[config.mk]
export PLATFORM = ihp-sg13g2
export DESIGN_NAME = ro_freq_scheduler
export DESIGN_NICKNAME = d
export VERILOG_FILES = /design/src/rtl/ro_meter_pkg.sv /design/src/rtl/ro_sync_edge.sv /design/src/rtl/ro_freq_scheduler.sv
export SDC_FILE = /design/constraint.sdc
export NUM_CORES = 1
export LEC_CHECK = 0
export BUFFER_PORTS_ARGS = -buffer_cell sg13g2_buf_4
export CELL_PAD_IN_SITES_DETAIL_PLACEMENT = 0
export CELL_PAD_IN_SITES_GLOBAL_PLACEMENT = 1
export CORE_MARGIN = 20
export CORE_UTILIZATION = 36
export DETAILED_ROUTE_END_ITERATION = 10
export HOLD_SLACK_MARGIN = 0.1
export PLACE_DENSITY_LB_ADDON = 0.15
export SLEW_MARGIN = 20
export SYNTH_ARGS = -nofsm -noshare
export SYNTH_HDL_FRONTEND = slang
export SYNTH_SLANG_ARGS = --single-unit
[constraint.sdc]
create_clock -name clk -period 2.1 [get_ports clk]
set_input_delay 0.105 -clock clk [delete_from_list [all_inputs] [get_ports clk]]
set_output_delay 0.105 -clock clk [all_outputs]
set_load 0.005 [all_outputs]
[src/rtl/ro_meter_pkg.sv]
// ro_meter_pkg: scheduler state encoding and default parameter values
package ro_meter_pkg;

    typedef enum logic [1:0] {
        IDLE    = 2'd0,
        SETTLE  = 2'd1,
        MEASURE = 2'd2,
        REPORT  = 2'd3
    } state_t;

    localparam int DEF_N_RO       = 4;
    localparam int DEF_SETTLE_CYC = 16;
    localparam int DEF_WIN_CYC    = 1024;
    localparam int DEF_CNT_W      = 16;

endpackage

[src/rtl/ro_sync_edge.sv]
// ro_sync_edge: 2-flop synchronizer plus history flop, pulses for one clk on each rising edge of d
module ro_sync_edge (
    input  logic clk,
    input  logic resetn,
    input  logic d,
    output logic rise
);

    logic s1, s2, hist;

    always_ff @(posedge clk) begin
        if (!resetn) begin
            s1   <= 1'b0;
            s2   <= 1'b0;
            hist <= 1'b0;
        end else begin
            s1   <= d;
            s2   <= s1;
            hist <= s2;
        end
    end

    assign rise = s2 & ~hist;

endmodule

[src/rtl/ro_freq_scheduler.sv]
// ro_freq_scheduler: enables each ring oscillator in turn, counts its edges over a fixed window, reports via valid/ready
module ro_freq_scheduler
    import ro_meter_pkg::*;
#(
    parameter int N_RO       = DEF_N_RO,
    parameter int SETTLE_CYC = DEF_SETTLE_CYC,
    parameter int WIN_CYC    = DEF_WIN_CYC,
    parameter int CNT_W      = DEF_CNT_W
) (
    input  logic                     clk,
    input  logic                     resetn,
    input  logic                     start_i,
    input  logic [N_RO-1:0]          ro_clk_i,
    output logic [N_RO-1:0]          ro_en_o,
    output logic                     busy_o,
    output logic                     res_valid_o,
    input  logic                     res_ready_i,
    output logic [$clog2(N_RO)-1:0]  res_idx_o,
    output logic [CNT_W-1:0]         res_cnt_o,
    output logic                     res_ovf_o,
    output logic                     done_o
);

    localparam int IDX_W = $clog2(N_RO);
    localparam int TMR_W = $clog2((SETTLE_CYC > WIN_CYC ? SETTLE_CYC : WIN_CYC) + 1);
    localparam logic [N_RO-1:0]  ONE     = N_RO'(1);
    localparam logic [CNT_W-1:0] CNT_MAX = '1;

    state_t             state;
    logic [TMR_W-1:0]   tmr;
    logic [IDX_W-1:0]   idx;
    logic [CNT_W-1:0]   cnt;
    logic               ovf;
    logic               ro_sel;
    logic               ro_rise;

    // Disabled oscillators are gated off by their enable, so muxing ahead of the synchronizer is glitch-safe
    assign ro_sel = |(ro_clk_i & ro_en_o);

    ro_sync_edge u_sync (
        .clk    (clk),
        .resetn (resetn),
        .d      (ro_sel),
        .rise   (ro_rise)
    );

    always_ff @(posedge clk) begin
        if (!resetn) begin
            state       <= IDLE;
            tmr         <= '0;
            idx         <= '0;
            cnt         <= '0;
            ovf         <= 1'b0;
            ro_en_o     <= '0;
            busy_o      <= 1'b0;
            res_valid_o <= 1'b0;
            done_o      <= 1'b0;
        end else begin
            done_o <= 1'b0;
            case (state)
                IDLE: begin
                    if (start_i) begin
                        state   <= SETTLE;
                        idx     <= '0;
                        tmr     <= '0;
                        ro_en_o <= ONE;
                        busy_o  <= 1'b1;
                    end
                end
                SETTLE: begin
                    cnt <= '0;
                    ovf <= 1'b0;
                    tmr <= (tmr == TMR_W'(SETTLE_CYC - 1)) ? '0 : tmr + 1'b1;
                    if (tmr == TMR_W'(SETTLE_CYC - 1))
                        state <= MEASURE;
                end
                MEASURE: begin
                    if (ro_rise && cnt == CNT_MAX)
                        ovf <= 1'b1;
                    else if (ro_rise)
                        cnt <= cnt + 1'b1;
                    tmr <= tmr + 1'b1;
                    if (tmr == TMR_W'(WIN_CYC - 1)) begin
                        state       <= REPORT;
                        ro_en_o     <= '0;
                        res_valid_o <= 1'b1;
                    end
                end
                REPORT: begin
                    if (res_ready_i) begin
                        res_valid_o <= 1'b0;
                        tmr         <= '0;
                        if (idx == IDX_W'(N_RO - 1)) begin
                            state  <= IDLE;
                            busy_o <= 1'b0;
                            done_o <= 1'b1;
                        end else begin
                            state   <= SETTLE;
                            idx     <= idx + 1'b1;
                            ro_en_o <= ONE << (idx + 1'b1);
                        end
                    end
                end
                default: state <= IDLE;
            endcase
        end
    end

    assign res_idx_o = idx;
    assign res_cnt_o = cnt;
    assign res_ovf_o = ovf;

endmodule

Word-level counts from Yosys, hierarchy flattened
Index checks and enable logic that the tools add are counted.
- output and inout port bits: 26
- input bits: 8
- word-level logic and storage cells: 83
- register bits after elaboration: 42
- bitwise gates (word level): 3
- muxes and demuxes: 32
- reduce and logical (&&, ||, !) cells: 16
- shift operators: 1
- equal/unequal tests: 16
- add/sub/neg operators: 3
- operators by type and width (operator ; number):
    $pmux 11 s4 ; 1
    $mux 11 ; 3
    $mux 16 ; 2
    $pmux 16 s2 ; 1
    $ne 2x2->1 const B ; 9
    $add 16x1->16 const B ; 1
    $eq 16x16->1 const B ; 1
    $mux 4 ; 4
    $mux 2 ; 7
    $pmux 4 s3 ; 1
    $reduce_and 4->1 ; 3
    $add 11x1->11 const B ; 1
    $eq 11x10->1 const B ; 1
    $eq 11x4->1 const B ; 1
    $reduce_and 3->1 ; 3
    $mux 1 ; 8
    $pmux 2 s4 ; 1
    $eq 2x2->1 const B ; 3
    $pmux 1 s2 ; 3
    $reduce_bool 2->1 ; 3
    $reduce_and 5->1 ; 1
    $and 4x4->4 ; 1
    $pmux 2 s2 ; 1
    $reduce_and 2->1 ; 2
    other kinds (9) ; 9

Logic depth before layout (Yosys ltp)
Gate-level depths: netlist of run 1.
- word-level depth: 5
- gate-level depth with buffers: 7
- depth with buffers taken out: 5

Modules after synthesis
From an unflattened synthesis of run 1, not the netlist that was laid out.
- cells, all modules: 281
- area, all modules: 4335.8 sq um
- modules (own cells, without submodules) (module ; instances ; area an instance (sq um) ; sequential area each (sq um) ; cells an instance):
    ro_freq_scheduler ; 1 ; 4141.7 ; 1910.6 ; 273
    ro_sync_edge ; 1 ; 194.1 ; 147.0 ; 8

Worst setup path before layout of run 1
OpenSTA, ideal clock, no wires.
- path kind: reg2reg
- from: reg cnt[3] (netlist: res_cnt_o[3])
- to: reg cnt[13] (netlist: res_cnt_o[13])
- path buffers: 1
- required time: 1.982 ns
- cell stages (with the launch flop): 7
- data arrival time: 1.026 ns
- period minus slack after synthesis: 1.143 ns
- setup slack: 0.957 ns
- setup time: 0.118 ns
- cell sequence: dfrbpq_1 -> and4_1 -> and4_1 -> buf_8 -> and3_1 -> nand3_1 -> mux2_1
- longest elaborated chain between the ends: 4
- elaborated cells between the ends (all ways): 8
- those cells by class: add/sub (1); eq/ne (2); mux (3); reduce/logical (2)
- ends and longest elaborated chain (item ; line ; text):
    from (decl) ; ro_freq_scheduler.sv:32 ; logic [CNT_W-1:0] cnt;
    from (signal assigned) ; ro_freq_scheduler.sv:81 ; cnt <= cnt + 1'b1;
    $add 16x1->16 / $eq 16x16->1 (equally long branches) ; ro_freq_scheduler.sv:81, ro_freq_scheduler.sv:78 ;
    $mux 16 / $logic_and 1x1->1 (equally long branches) ; ro_freq_scheduler.sv:80, ro_freq_scheduler.sv:78 ;
    $mux 16 / $ne 2x2->1 (equally long branches) ; - ;
    $pmux 16 s2 / $reduce_and 3->1 (equally long branches) ; - ;
Several ways; a longest one is shown, not always the timed one. The select of a mux whose other input is x is not followed.
A chain may end at the register's enable or synchronous reset.

Final worst setup path of run 1
- from: reg cnt[10] (netlist: res_cnt_o[10])
- to: reg cnt[9] (netlist: res_cnt_o[9])
- longest elaborated chain between the ends: 4
- ends and longest elaborated chain (item ; line ; text):
    $eq 16x16->1 ; ro_freq_scheduler.sv:78 ; if (ro_rise && cnt == CNT_MAX)
    $logic_and 1x1->1 ; ro_freq_scheduler.sv:78 ;
    $ne 2x2->1 (no source line) ; - ;
    $reduce_and 3->1 (no source line) ; - ;
Every way passes these cells.

==> summary.md, run 1 <==
| Metric | Value |
|---|---|
| Ys Warns | 1 |
| Largest net degree at the start of global routing | 9 |
| Gr busiest metal | Metal2 |
| Row Count | 27 |
| Top cell type's share of synthesized area | between 50% and 60% |
| Reg2reg end | res_cnt_o[9] |
| IO Pins | 34 |
| Clock Path Buffers | 2 |
| Crit share post-route | between 70% and 80% |
| CTS Sinks | between 40 and 50 |
| Final Max Slew Viols | 0 |
| FILL cells | a little under 700 |
| Capture point of the worst path | res_cnt_o[9] |
| RD Place Congestion | slightly above 0.5 |
| Kind of critical path | reg2reg |
| Core Area | roughly 11,000 um2 |
| CP max-delay cell | nand4_1 |
| Reg-to-Reg Start | res_cnt_o[10] |
| Leading area contributor after synthesis | dfrbpq_1 |
| Skew-Pair Late Insertion Delay | around 0.23 ns |
| R2r setup slk | roughly 0.6 ns |
| Hpwl dp | approximately 5900 um |
| Post-Route Utilization | a little under half |
| Global-route wire length before repair | 12,200 um |
| Clk_skew | 0.00518 ns |
| Initial DRC Count | 140 |
| Crit path launch type | register |
| TritonCTS clock tree | done |
| Worst-path clk slew | about 0.05 ns |
| # Taps | 0 |
| Post-layout nets | between 300 and 400 |
| Crit Path Max Fanout | 8 |
| GRT Metal4 Usage | 0% |
| Fin Setup TNS | 0 ns |
| Vias per cell | between 5 and 6 |
| CP Cell Sequence | and4_1 > nand4_1 > a21oi_1 > nor2_1 > a221oi_1 |
| Finish-stage setup viols | 0 |
| CTS H-tree depth | 3 |
| Fin cells | 347 |
| Vias in the first global route | approximately 2,000 |
| HP Class | in2reg |
| CP endpoint kind | register |
| Pins over their fanout limit | 0 |
| Multi-input gate area | around 1800 um2 |
| Die area | between 20,000 and 25,000 um2 |
| Share of cells above drive strength 1 | around an eighth |
| Worst-margin pin slew | roughly 0.4 ns |
| Remaining DRCs | 0 |
| Sequential Area | between 2000 and 2500 um2 |
| Num CTS Buffers | 9 |
| Post-CTS resize count | 0 |
| Fin. Hold Viols | 0 |
| Largest cells by area after synthesis | dfrbpq_1 50%, nor2_1 5.0%, a21oi_1 4.2% |
| Leakage power | 382 nW |
| Area growth from synthesis to layout | 23.2% |
| Synthesized flop and latch total | 42 |
| Initial antenna violation count | 0 |
| IO Port Bufs | 33 |
| CTS Root Cell | buf_4 |
| Worst setup path start | res_cnt_o[10] |
| Avg Cell Area, Syn | 16.2 um2 |
| Vias | 1,959 |
| Worst vdd ir | about 0.0027 V |
| Die X | between 100 and 150 um |
| Post-synth top cells | 42 x dfrbpq_1, 28 x nor2_1, 19 x a21oi_1, 18 x nand2_1, 17 x nand3_1 |
| RSZ-0062 raised after global routing | no |
| Netlist cell types | 30 |
| WL/cell | between 20 and 25 um |
| Sequential area share after synthesis | 50.1% |
| MaxCap Viol Count | 0 |
| Critical path arrival | 1.59 ns |
| Pwr dens | 301 nW/um2 |
| Worst EP required | 2.19 ns |
| Setup repair bufs after CTS | 0 |
| Total gr overflow | 0 |
| GRT Resource Usage Total | 5.04% |
| Main synth FF type | dfrbpq_1 |
| Detailed-router iteration count before antenna repair | 4 |
| Most common cell in the netlist | dfrbpq_1 |
| Remaining antenna violation count after routing | 0 |
| Max-slew headroom | roughly 84% |
| Min Tclk post-route | 1.50 ns |
| Antenna diodes | 0 |
| Reg2Reg Depth | 5 |
| FMAX | approximately 670 MHz |
| DP Cell Count | between 300 and 400 |
| Final wirelength | between 7000 and 8000 um |
| Starting Density | between 30% and 40% |
| Slowest stage delay, CP | approximately 0.38 ns |
| Cell area after synthesis | 4100 um2 |
| Grt Metal2 use | between 10% and 20% |
| Status | finished clean |
| Cells after synthesis | around 250 |
| Chip height | 147 um |
| Metal3 usage | ~8.3% |
==> where the power goes <==
group	switching (mW)	internal, mW	total (mW)
logic	0.0409	0.0272	0.0681
clock network	0.194	0.166	0.361
registers	0.00509	1.09	1.09
total	0.240	1.28	1.52
==> flip-flops by register name, indices dropped and copies added (netlist names) <==
signal and flops:
res_idx_o 2, u_sync.s2 1, res_ovf_o 1, res_valid_o 1
state 2, done_o 1, res_cnt_o 16, busy_o 1
ro_en_o 4, u_sync.s1 1, u_sync.hist 1, tmr 11
==> final cells by class <==
type                            count  share of cell area, %
Sequential cell                    42                   40.7
Multi-Input combinational cell    187                   36.2
Timing Repair Buffer               48                   12.3
Tie cell                           42                   6.03
Clock buffer                        9                   2.58
Inverter                           13                   1.51
Clock inverter                      6                  0.646
==> what timing repair did <==
item | in CTS | in global routing
setup endpoints to repair | 0 | 0
endpoints found under the hold margin | 4 | 1
hold buffers | 3 | 1
==> worst min-delay path by stage <==
stage / start / end / slack, ns / depth (start not counted)
global placement: u_sync.s1 / u_sync.s2 / 0.25 / 1
detailed placement: u_sync.s1 / u_sync.s2 / 0.25 / 1
CTS: ro_clk_i[0] / u_sync.s1 / 0.10 / 3
global route: ro_clk_i[2] / u_sync.s1 / 0.13 / 3
floorplan: resetn / res_idx_o[1] / 0.22 / 2
finish: ro_clk_i[2] / u_sync.s1 / 0.13 / 3
==> per-stage QoR <==
stage,hold WS (ns),total power [mW],setup WS [ns],instance area [um2]
after detailed placement,0.254,1.17,0.642,4830
after global placement,0.252,1.17,0.668,4830
after floorplan,0.218,1.15,0.957,4400
after CTS,0.102,1.54,0.625,5040
final,0.130,1.52,0.600,5060
after global routing,0.132,1.58,0.445,5060
==> placed cells by master, fill, tap and decap left out, drive strengths merged, types with 3 or more instances in the layout <==
cell type | netlist | routed
a21o | 7 | 7
o21ai | 15 | 15
tiehi | 1 | 42
and4 | 8 | 8
xor2 | 3 | 3
nand3 | 17 | 17
dfrbpq | 42 | 42
nor2 | 28 | 28
nor3 | 9 | 9
and2 | 14 | 14
buf | 11 | 53
a21oi | 19 | 19
nor4 | 6 | 6
a22oi | 6 | 6
xnor2 | 3 | 3
nand4 | 12 | 12
and3 | 3 | 3
dlygate4sd3 | 0 | 4
inv | 13 | 19
nand2b | 8 | 8
nand2 | 18 | 18
==> worst max-delay path: cells and delay by family, from the launching register on <==
kind               cells  cell delay (ns)
and+or+nand+nor        3             0.72
DFF                    1             0.22
AOI/OAI and AO/OA      2             0.43
==> cells by family after synthesis <==
family | count (synthesis) | synth area share [%]
simple gates | 130 | 29.6
compound gates | 49 | 12.0
flops | 42 | 50.1
buf+inv | 24 | 5.08
xor+xnor | 6 | 2.12
mux | 2 | 0.884
other cells | 1 | 0.177
==> routing by layer <==
layer / share of wire (%) / wire, um / vias to the layer above
Metal5: 0 / 0 / -
Metal4: 1.9 / 142 / 0
Metal3: 47 / 3570 / 33
Metal2: 51 / 3900 / 852
Metal1: - / - / 1074
(Power assumes the default switching activity.)
==> run 2: changes to the inputs <==
--- a/config.mk
+++ b/config.mk
@@ -5,6 +5,7 @@
 export SDC_FILE = /design/constraint.sdc
 export NUM_CORES = 1
 export LEC_CHECK = 0
+export ABC_AREA = 1
 export BUFFER_PORTS_ARGS = -buffer_cell sg13g2_buf_4
 export CELL_PAD_IN_SITES_DETAIL_PLACEMENT = 0
 export CELL_PAD_IN_SITES_GLOBAL_PLACEMENT = 1
==> constraint.sdc (replaced) <==
create_clock -name clk -period 1.37 [get_ports clk]
set_input_delay 0.0685 -clock clk [delete_from_list [all_inputs] [get_ports clk]]
set_output_delay 0.0685 -clock clk [all_outputs]
set_load 0.005 [all_outputs]
==> summary.md, run 2 <==
| Metric | Value |
|---|---|
| Fin. Hold Viols | 0 (unchanged) |
| Remaining DRCs | 0 (unchanged) |
| Remaining antenna violation count after routing | 0 (unchanged) |
| Detailed-router iteration count before antenna repair | 4 (unchanged) |
| Cells after synthesis | 293 (+15%) |
| Kind of critical path | reg2reg |
| Worst vdd ir | 0.00763 V (+190%) |
| Share of cells above drive strength 1 | 26.8% (+14 points) |
| Starting Density | 38.1% (+0.34 points) |
| IO Port Bufs | 33 (unchanged) |
| IO Pins | 34 (unchanged) |
| FMAX | 627 MHz (-6.0%) |
| CTS Sinks | 42 (unchanged) |
| Vias in the first global route | 2,209 (+9.5%) |
| Crit Path Max Fanout | 8 (unchanged) |
| RSZ-0062 raised after global routing | yes |
| Vias per cell | 4.87 (-14%) |
| Finish-stage setup viols | 20 (+20) |
| Worst hold slack | 0.137 ns (+0.00619 ns) |
| Ys Warns | 1 (unchanged) |
| Pins over their fanout limit | 0 (unchanged) |
| Status | complete, but fails checks |
| Die area | 21,800 um2 (+1.3%) |
| CTS Root Cell | buf_4 |
| Antenna diodes | 0 (unchanged) |
| DP Cell Count | 406 (+24%) |
| Leading area contributor after synthesis | dfrbpq_1 |
| Violations in the final reports | negative setup slack |
| Min Tclk post-route | 1.60 ns (+0.0952 ns) |
| GRT Resource Usage Total | 5.30% (+0.26 points) |
| Sequential area share after synthesis | 49.2% (-0.89 points) |
| Core Area | 11,000 um2 (+0.90%) |
| Area growth from synthesis to layout | 41.6% |
| Most common cell in the netlist | nand2_1 |
| Largest net degree at the start of global routing | 9 (unchanged) |
| Critical path arrival | 1.72 ns (+0.13 ns) |
| Cell area after synthesis | 4180 um2 (+1.8%) |
| Worst slack, placed | -0.160 ns (-0.802 ns) |
| Fin cells | 456 (+31%) |
| Main synth FF type | dfrbpq_1 |
| Worst EP required | 1.49 ns (-0.70 ns) |
| Post-synth top cells | 51 x nand2_1, 42 x dfrbpq_1, 41 x inv_1, 28 x nor2_1, 24 x a21oi_1 |
| Vias | 2,219 (+13%) |
| CP endpoint kind | register |
| Most frequent cells in the layout | 64 x buf_1, 44 x inv_1, 42 x tiehi, 42 x buf_4, 37 x nand2_1 |
| Global-route wire length before repair | 13,100 um (+7.5%) |
| RD Place Congestion | 0.488 (-4.7%) |
| Clk_skew | 0.00654 ns (+0.00137 ns) |
| Pwr dens | 753 nW/um2 (+150%) |
| Avg Cell Area, Syn | 14.3 um2 (-12%) |
| Clock Path Buffers | 2 (unchanged) |
| WL/cell | 18.1 um (-18%) |
| Setup WS post-layout | -0.225 ns (-0.825 ns) |
| Die X | 148 um (+0.65%) |
| Initial DRC Count | 147 (+5.0%) |
| Crit share post-route | 116% (+45 points) |
| Initial antenna violation count | 0 (unchanged) |
| Hpwl dp | 6120 um (+3.8%) |
| TritonCTS clock tree | done |
| Crit path launch type | register |
| Final Max Slew Viols | 0 (unchanged) |
| Max-slew headroom | 92.0% (+8.0 points) |
| Leakage power | 343 nW (-10%) |
| Num CTS Buffers | 9 (unchanged) |
| Worst-path clk slew | 0.05 ns (about the same) |
| Post-layout nets | 459 (+31%) |
| Largest cells by area after synthesis | dfrbpq_1 49%, nand2_1 8.9%, inv_1 5.3% |
| Synthesized flop and latch total | 42 (unchanged) |
| Total gr overflow | 0 (unchanged) |
| Worst-margin pin slew | 0.200 ns (-0.200 ns) |
| Chip height | 148 um (+0.65%) |
| Skew-Pair Late Insertion Delay | 0.23 ns (about the same) |
| MaxCap Viol Count | 0 (unchanged) |
| Post-Route Utilization | 53.9% (+7.4 points) |
| # Taps | 0 (unchanged) |
| Row Count | 27 (unchanged) |
| Top cell type's share of synthesized area | 49.2% (-0.89 points) |
| Netlist cell types | 26 (-13%) |
| Max FFs per register | 16 (unchanged) |
| CTS H-tree depth | 3 (unchanged) |
| HP Class | in2reg |
| Final wirelength | 8230 um (+8.1%) |
| Commonest non-fill, non-tap cell in the layout | buf_1 |
-- run 2: cell types whose count changed after synthesis, sizes merged, moves of 8 or more --
cell   previous run  this run
nand4            12         3
nand2            18        67
inv              13        41
and2             14         1
nor3              9        19
nor2             28        38
and4              8         0
-- run 2: worst paths after layout --
| path | to | slack [ns] | cells after the start | startpoint |
|---|---|---|---|---|
| worst max-delay path | res_cnt_o[4] | -0.23 | 13 | res_cnt_o[1] |
| worst max register to register | res_cnt_o[4] | -0.23 | 13 | res_cnt_o[1] |
| worst min register to register | u_sync.s2 | 0.25 | 2 | u_sync.s1 |
| worst min-delay path | u_sync.s2 | 0.14 | 4 | resetn |
-- run 2: cell families after synthesis --
group / count (synthesis) / synth area share (%)
compound gates: 40 / 9.38
xor+xnor: 1 / 0.347
buf+inv: 48 / 6.90
flops: 42 / 49.2
other cells: 1 / 0.174
simple gates: 161 / 34.0
-- run 2: layout make-up --
class	instances	area, um2
Fill cell	656	5060
Clock buffer	10	138
Sequential cell	42	2070
Timing Repair Buffer	113	1190
Tie cell	42	305
Clock inverter	6	32.7
Multi-Input combinational cell	202	1950
Inverter	41	229
-- run 2: critical path: stages (launching register included) --
cell and delay, ns:
dfrbpq_2 0.19, nand2_2 0.06, nor3_2 0.08, nand4_1 0.15, nor3_2 0.14, nand4_1 0.16
nor3_2 0.11, nand3_1 0.12, nand2_2 0.06, nand2_2 0.11, buf_8 0.13, buf_1 0.07
nor2_2 0.05, nor2_2 0.04
-- run 2: report_power, final --
part	internal, mW	total [mW]	switching (mW)
combinational	0.831	1.73	0.897
clock	0.263	0.558	0.295
sequential	2.04	2.17	0.126
total	3.14	4.46	1.32
-- run 2: per-layer routing --
metal | global-route usage [%] | share of wire (%) | routed length [um]
Metal5 | 0 | 0 | 0
Metal4 | 0.235 | 3.2 | 261
Metal3 | 7.97 | 40 | 3260
Metal2 | 13.7 | 57 | 4710
-- run 2: repair_timing --
| item | CTS | global route |
|---|---|---|
| gates cloned | 0 | 0 |
| resized for setup | 5 | 34 |
| setup endpoints to repair | 22 | 23 |
| endpoints found under the hold margin | 8 | 0 |
| setup buffers | 23 | 9 |
| pin swaps | 8 | 14 |
| hold buffers | 6 | 0 |
-- run 2: stage by stage --
stage                     setup TNS [ns]  power (mW)  instance area (um2)
after floorplan                    -5.07        3.05                 4520
after global placement             -1.49        3.63                 5280
after detailed placement           -2.09        3.64                 5280
after CTS                          -1.95        4.29                 5740
after global routing               -6.09        4.74                 5910
final                              -2.94        4.46                 5910
==> run 3: changes to the inputs <==
==> constraint.sdc (replaced) <==
create_clock -name clk -period 1.37 [get_ports clk]
set_input_delay 0.2055 -clock clk [delete_from_list [all_inputs] [get_ports clk]]
set_output_delay 0.2055 -clock clk [all_outputs]
set_load 0.005 [all_outputs]
==> summary.md, run 3 (synthesis results as in run 2) <==
| Metric | Value |
|---|---|
| Status | complete, but fails checks |
| Violations in the final reports | negative setup slack |
| WL/cell | 18.2 um (+0.68%) |
| Reg2Reg Depth | 13 (unchanged) |
| Reg-to-Reg Start | res_cnt_o[1] |
| Most frequent cells in the layout | 51 x buf_1, 45 x inv_1, 43 x buf_4 |
| Antenna diodes | 0 (unchanged) |
| Post-layout nets | 437 (-4.8%) |
| Finish-stage setup viols | 20 (unchanged) |
| Die area | 21,800 um2 (unchanged) |
| TritonCTS clock tree | done |
| Global-route wire length before repair | 12,400 um (-5.0%) |
| Commonest non-fill, non-tap cell in the layout | buf_1 |
| Worst-margin pin slew | 0.196 ns (-0.00432 ns) |
| CTS H-tree depth | 3 (unchanged) |
| FMAX | 652 MHz (+4.0%) |
| Starting Density | 38.1% (unchanged) |
| Core Area | 11,000 um2 (unchanged) |
| Setup WS post-layout | -0.163 ns (+0.0619 ns) |
| Worst slack, placed | -0.164 ns (-0.00381 ns) |
| Hold Crit Start | res_ready_i |
| Sequential Area | 2060 um2 (-0.18%) |
| Vias in the first global route | 2,188 (-0.95%) |
| Initial DRC Count | 95 (-35%) |
| Multi-input gate area | 1920 um2 (-1.6%) |
| Worst vdd ir | 0.00997 V (+31%) |
| Clk_skew | 0.00695 ns (+0.000410 ns) |
| IO Pins | 34 (unchanged) |
| Leakage power | 357 nW (+4.3%) |
| Initial antenna violation count | 0 (unchanged) |
| Worst hold slack | 0.145 ns (+0.00895 ns) |
| Row Count | 27 (unchanged) |
| Remaining DRCs | 0 (unchanged) |
| Worst EP required | 1.48 ns (about the same) |
| Worst-path clk slew | 0.05 ns (about the same) |
| Die X | 148 um (unchanged) |
| Fin. Hold Viols | 0 (unchanged) |
| IO Port Bufs | 33 (unchanged) |
| Chip height | 148 um (unchanged) |
| Max FFs per register | 16 (unchanged) |
| Cts hold-fix bufs | 0 (-6) |
| Wl on Metal2 | 4430 um (-6.0%) |
| Largest net degree at the start of global routing | 9 (unchanged) |
| Max-slew headroom | 92.2% (+0.17 points) |
| CTS Root Cell | buf_4 |
| RD Place Congestion | 0.489 (+0.16%) |
| Remaining antenna violation count after routing | 0 (unchanged) |
| Hpwl dp | 5980 um (-2.3%) |
| Kind of critical path | reg2reg |
| # Taps | 0 (unchanged) |
| Crit Path Max Fanout | 8 (unchanged) |
| DR WL Metal4 | 69 um (-74%) |
| GRT Resource Usage Total | 5.05% (-0.24 points) |
| Total gr overflow | 0 (unchanged) |
| Min Tclk post-route | 1.53 ns (-0.0619 ns) |
| MaxCap Viol Count | 0 (unchanged) |
| Area growth from synthesis to layout | 34.7% |
| Crit share post-route | 112% (-4.5 points) |
| R2r setup slk | -0.16 ns (+0.06 ns) |
| Final Max Slew Viols | 0 (unchanged) |
| Hold EP | busy_o |
| DP Cell Count | 405 (-0.25%) |
| RSZ-0062 raised after global routing | yes |
| Final wirelength | 7870 um (-4.4%) |
| Reg2reg end | res_cnt_o[2] |
| Skew-Pair Late Insertion Delay | 0.23 ns (about the same) |
| Num CTS Buffers | 9 (unchanged) |
| Detailed-router iteration count before antenna repair | 4 (unchanged) |
| Clock Path Buffers | 2 (unchanged) |
| Pwr dens | 757 nW/um2 (+0.50%) |
| Hold path depth | 2 (-2) |
| FILL cells | 673 (+2.6%) |
| HP Class | in2reg |
| CTS Sinks | 42 (unchanged) |
| Vias | 2,116 (-4.6%) |
| Metal3 WL | 3370 um (+3.4%) |
| Fin cells | 433 (-5.0%) |
| Pins over their fanout limit | 0 (unchanged) |
| Crit path launch type | register |
| Share of cells above drive strength 1 | 24.7% (-2.0 points) |
| CP endpoint kind | register |
| Vias per cell | 4.89 (+0.42%) |
| Critical path arrival | 1.65 ns (-0.07 ns) |
[run 3: critical path, stage by stage, from the launching register on]
cell and delay, ns:
dfrbpq_2 0.20, nand2_2 0.06, nor3_2 0.08, nand4_1 0.15
nor3_2 0.12, nand4_1 0.16, nor3_2 0.11, nand3_1 0.12
nand2_2 0.06, nand2_2 0.09, buf_4 0.13, nand2_1 0.04
nand2_1 0.05, nor2_1 0.05
[run 3: layout make-up]
cell class / instances / area share, %
clock buffers: 9 / 2.32
flip-flops and latches: 42 / 36.7
repair buffers: 91 / 16.8
tie cells: 42 / 5.42
multi-input cells: 202 / 34.1
clock inverters: 6 / 0.580
inverters: 41 / 4.03
[run 3: power breakdown]
part | total, mW | switching [mW] | internal, mW
Sequential | 2.16 | 0.122 | 2.04
Combinational | 1.55 | 0.839 | 0.714
Clock | 0.545 | 0.290 | 0.254
Total | 4.26 | 1.25 | 3.01
[run 3: worst max path at each step]
stage | start | endpoint | slack, ns | cells after the start
floorplan | res_cnt_o[1] | res_cnt_o[5] | -0.33 | 13
global placement | res_cnt_o[1] | res_cnt_o[9] | -0.11 | 13
detailed placement | res_cnt_o[2] | res_cnt_o[4] | -0.16 | 13
CTS | res_cnt_o[1] | res_cnt_o[4] | -0.16 | 13
global route | res_cnt_o[0] | res_cnt_o[3] | -0.38 | 13
finish | res_cnt_o[1] | res_cnt_o[2] | -0.16 | 13
[run 3: per-layer routing]
layer | vias to the layer above | track usage (%) | part of all wire (%)
Metal4 | 0 | 0 | 0.88
Metal3 | 16 | 8.03 | 43
Metal5 | - | 0 | 0
Metal2 | 882 | 12.8 | 56
Metal1 | 1218 | - | -
[run 3: timing repair]
| item | 4_1_cts | 5_1_grt |
|---|---|---|
| gates resized for setup | 4 | 16 |
| endpoints found under the setup margin | 22 | 26 |
| setup buffers | 9 | 8 |
| pin swaps | 6 | 9 |
[run 3: metrics by stage]
stage | util (%) | setup TNS, ns | power [mW] | cell area [um2]
2_1_floorplan | - | -5.07 | 3.05 | 4520
3_3_place_gp | 48.0 | -1.45 | 3.63 | 5270
3_5_place_dp | 48.0 | -2.25 | 3.64 | 5270
4_1_cts | 50.4 | -2.12 | 4.22 | 5530
5_1_grt | 51.3 | -6.08 | 4.54 | 5630
6_report | 51.3 | -2.11 | 4.26 | 5630
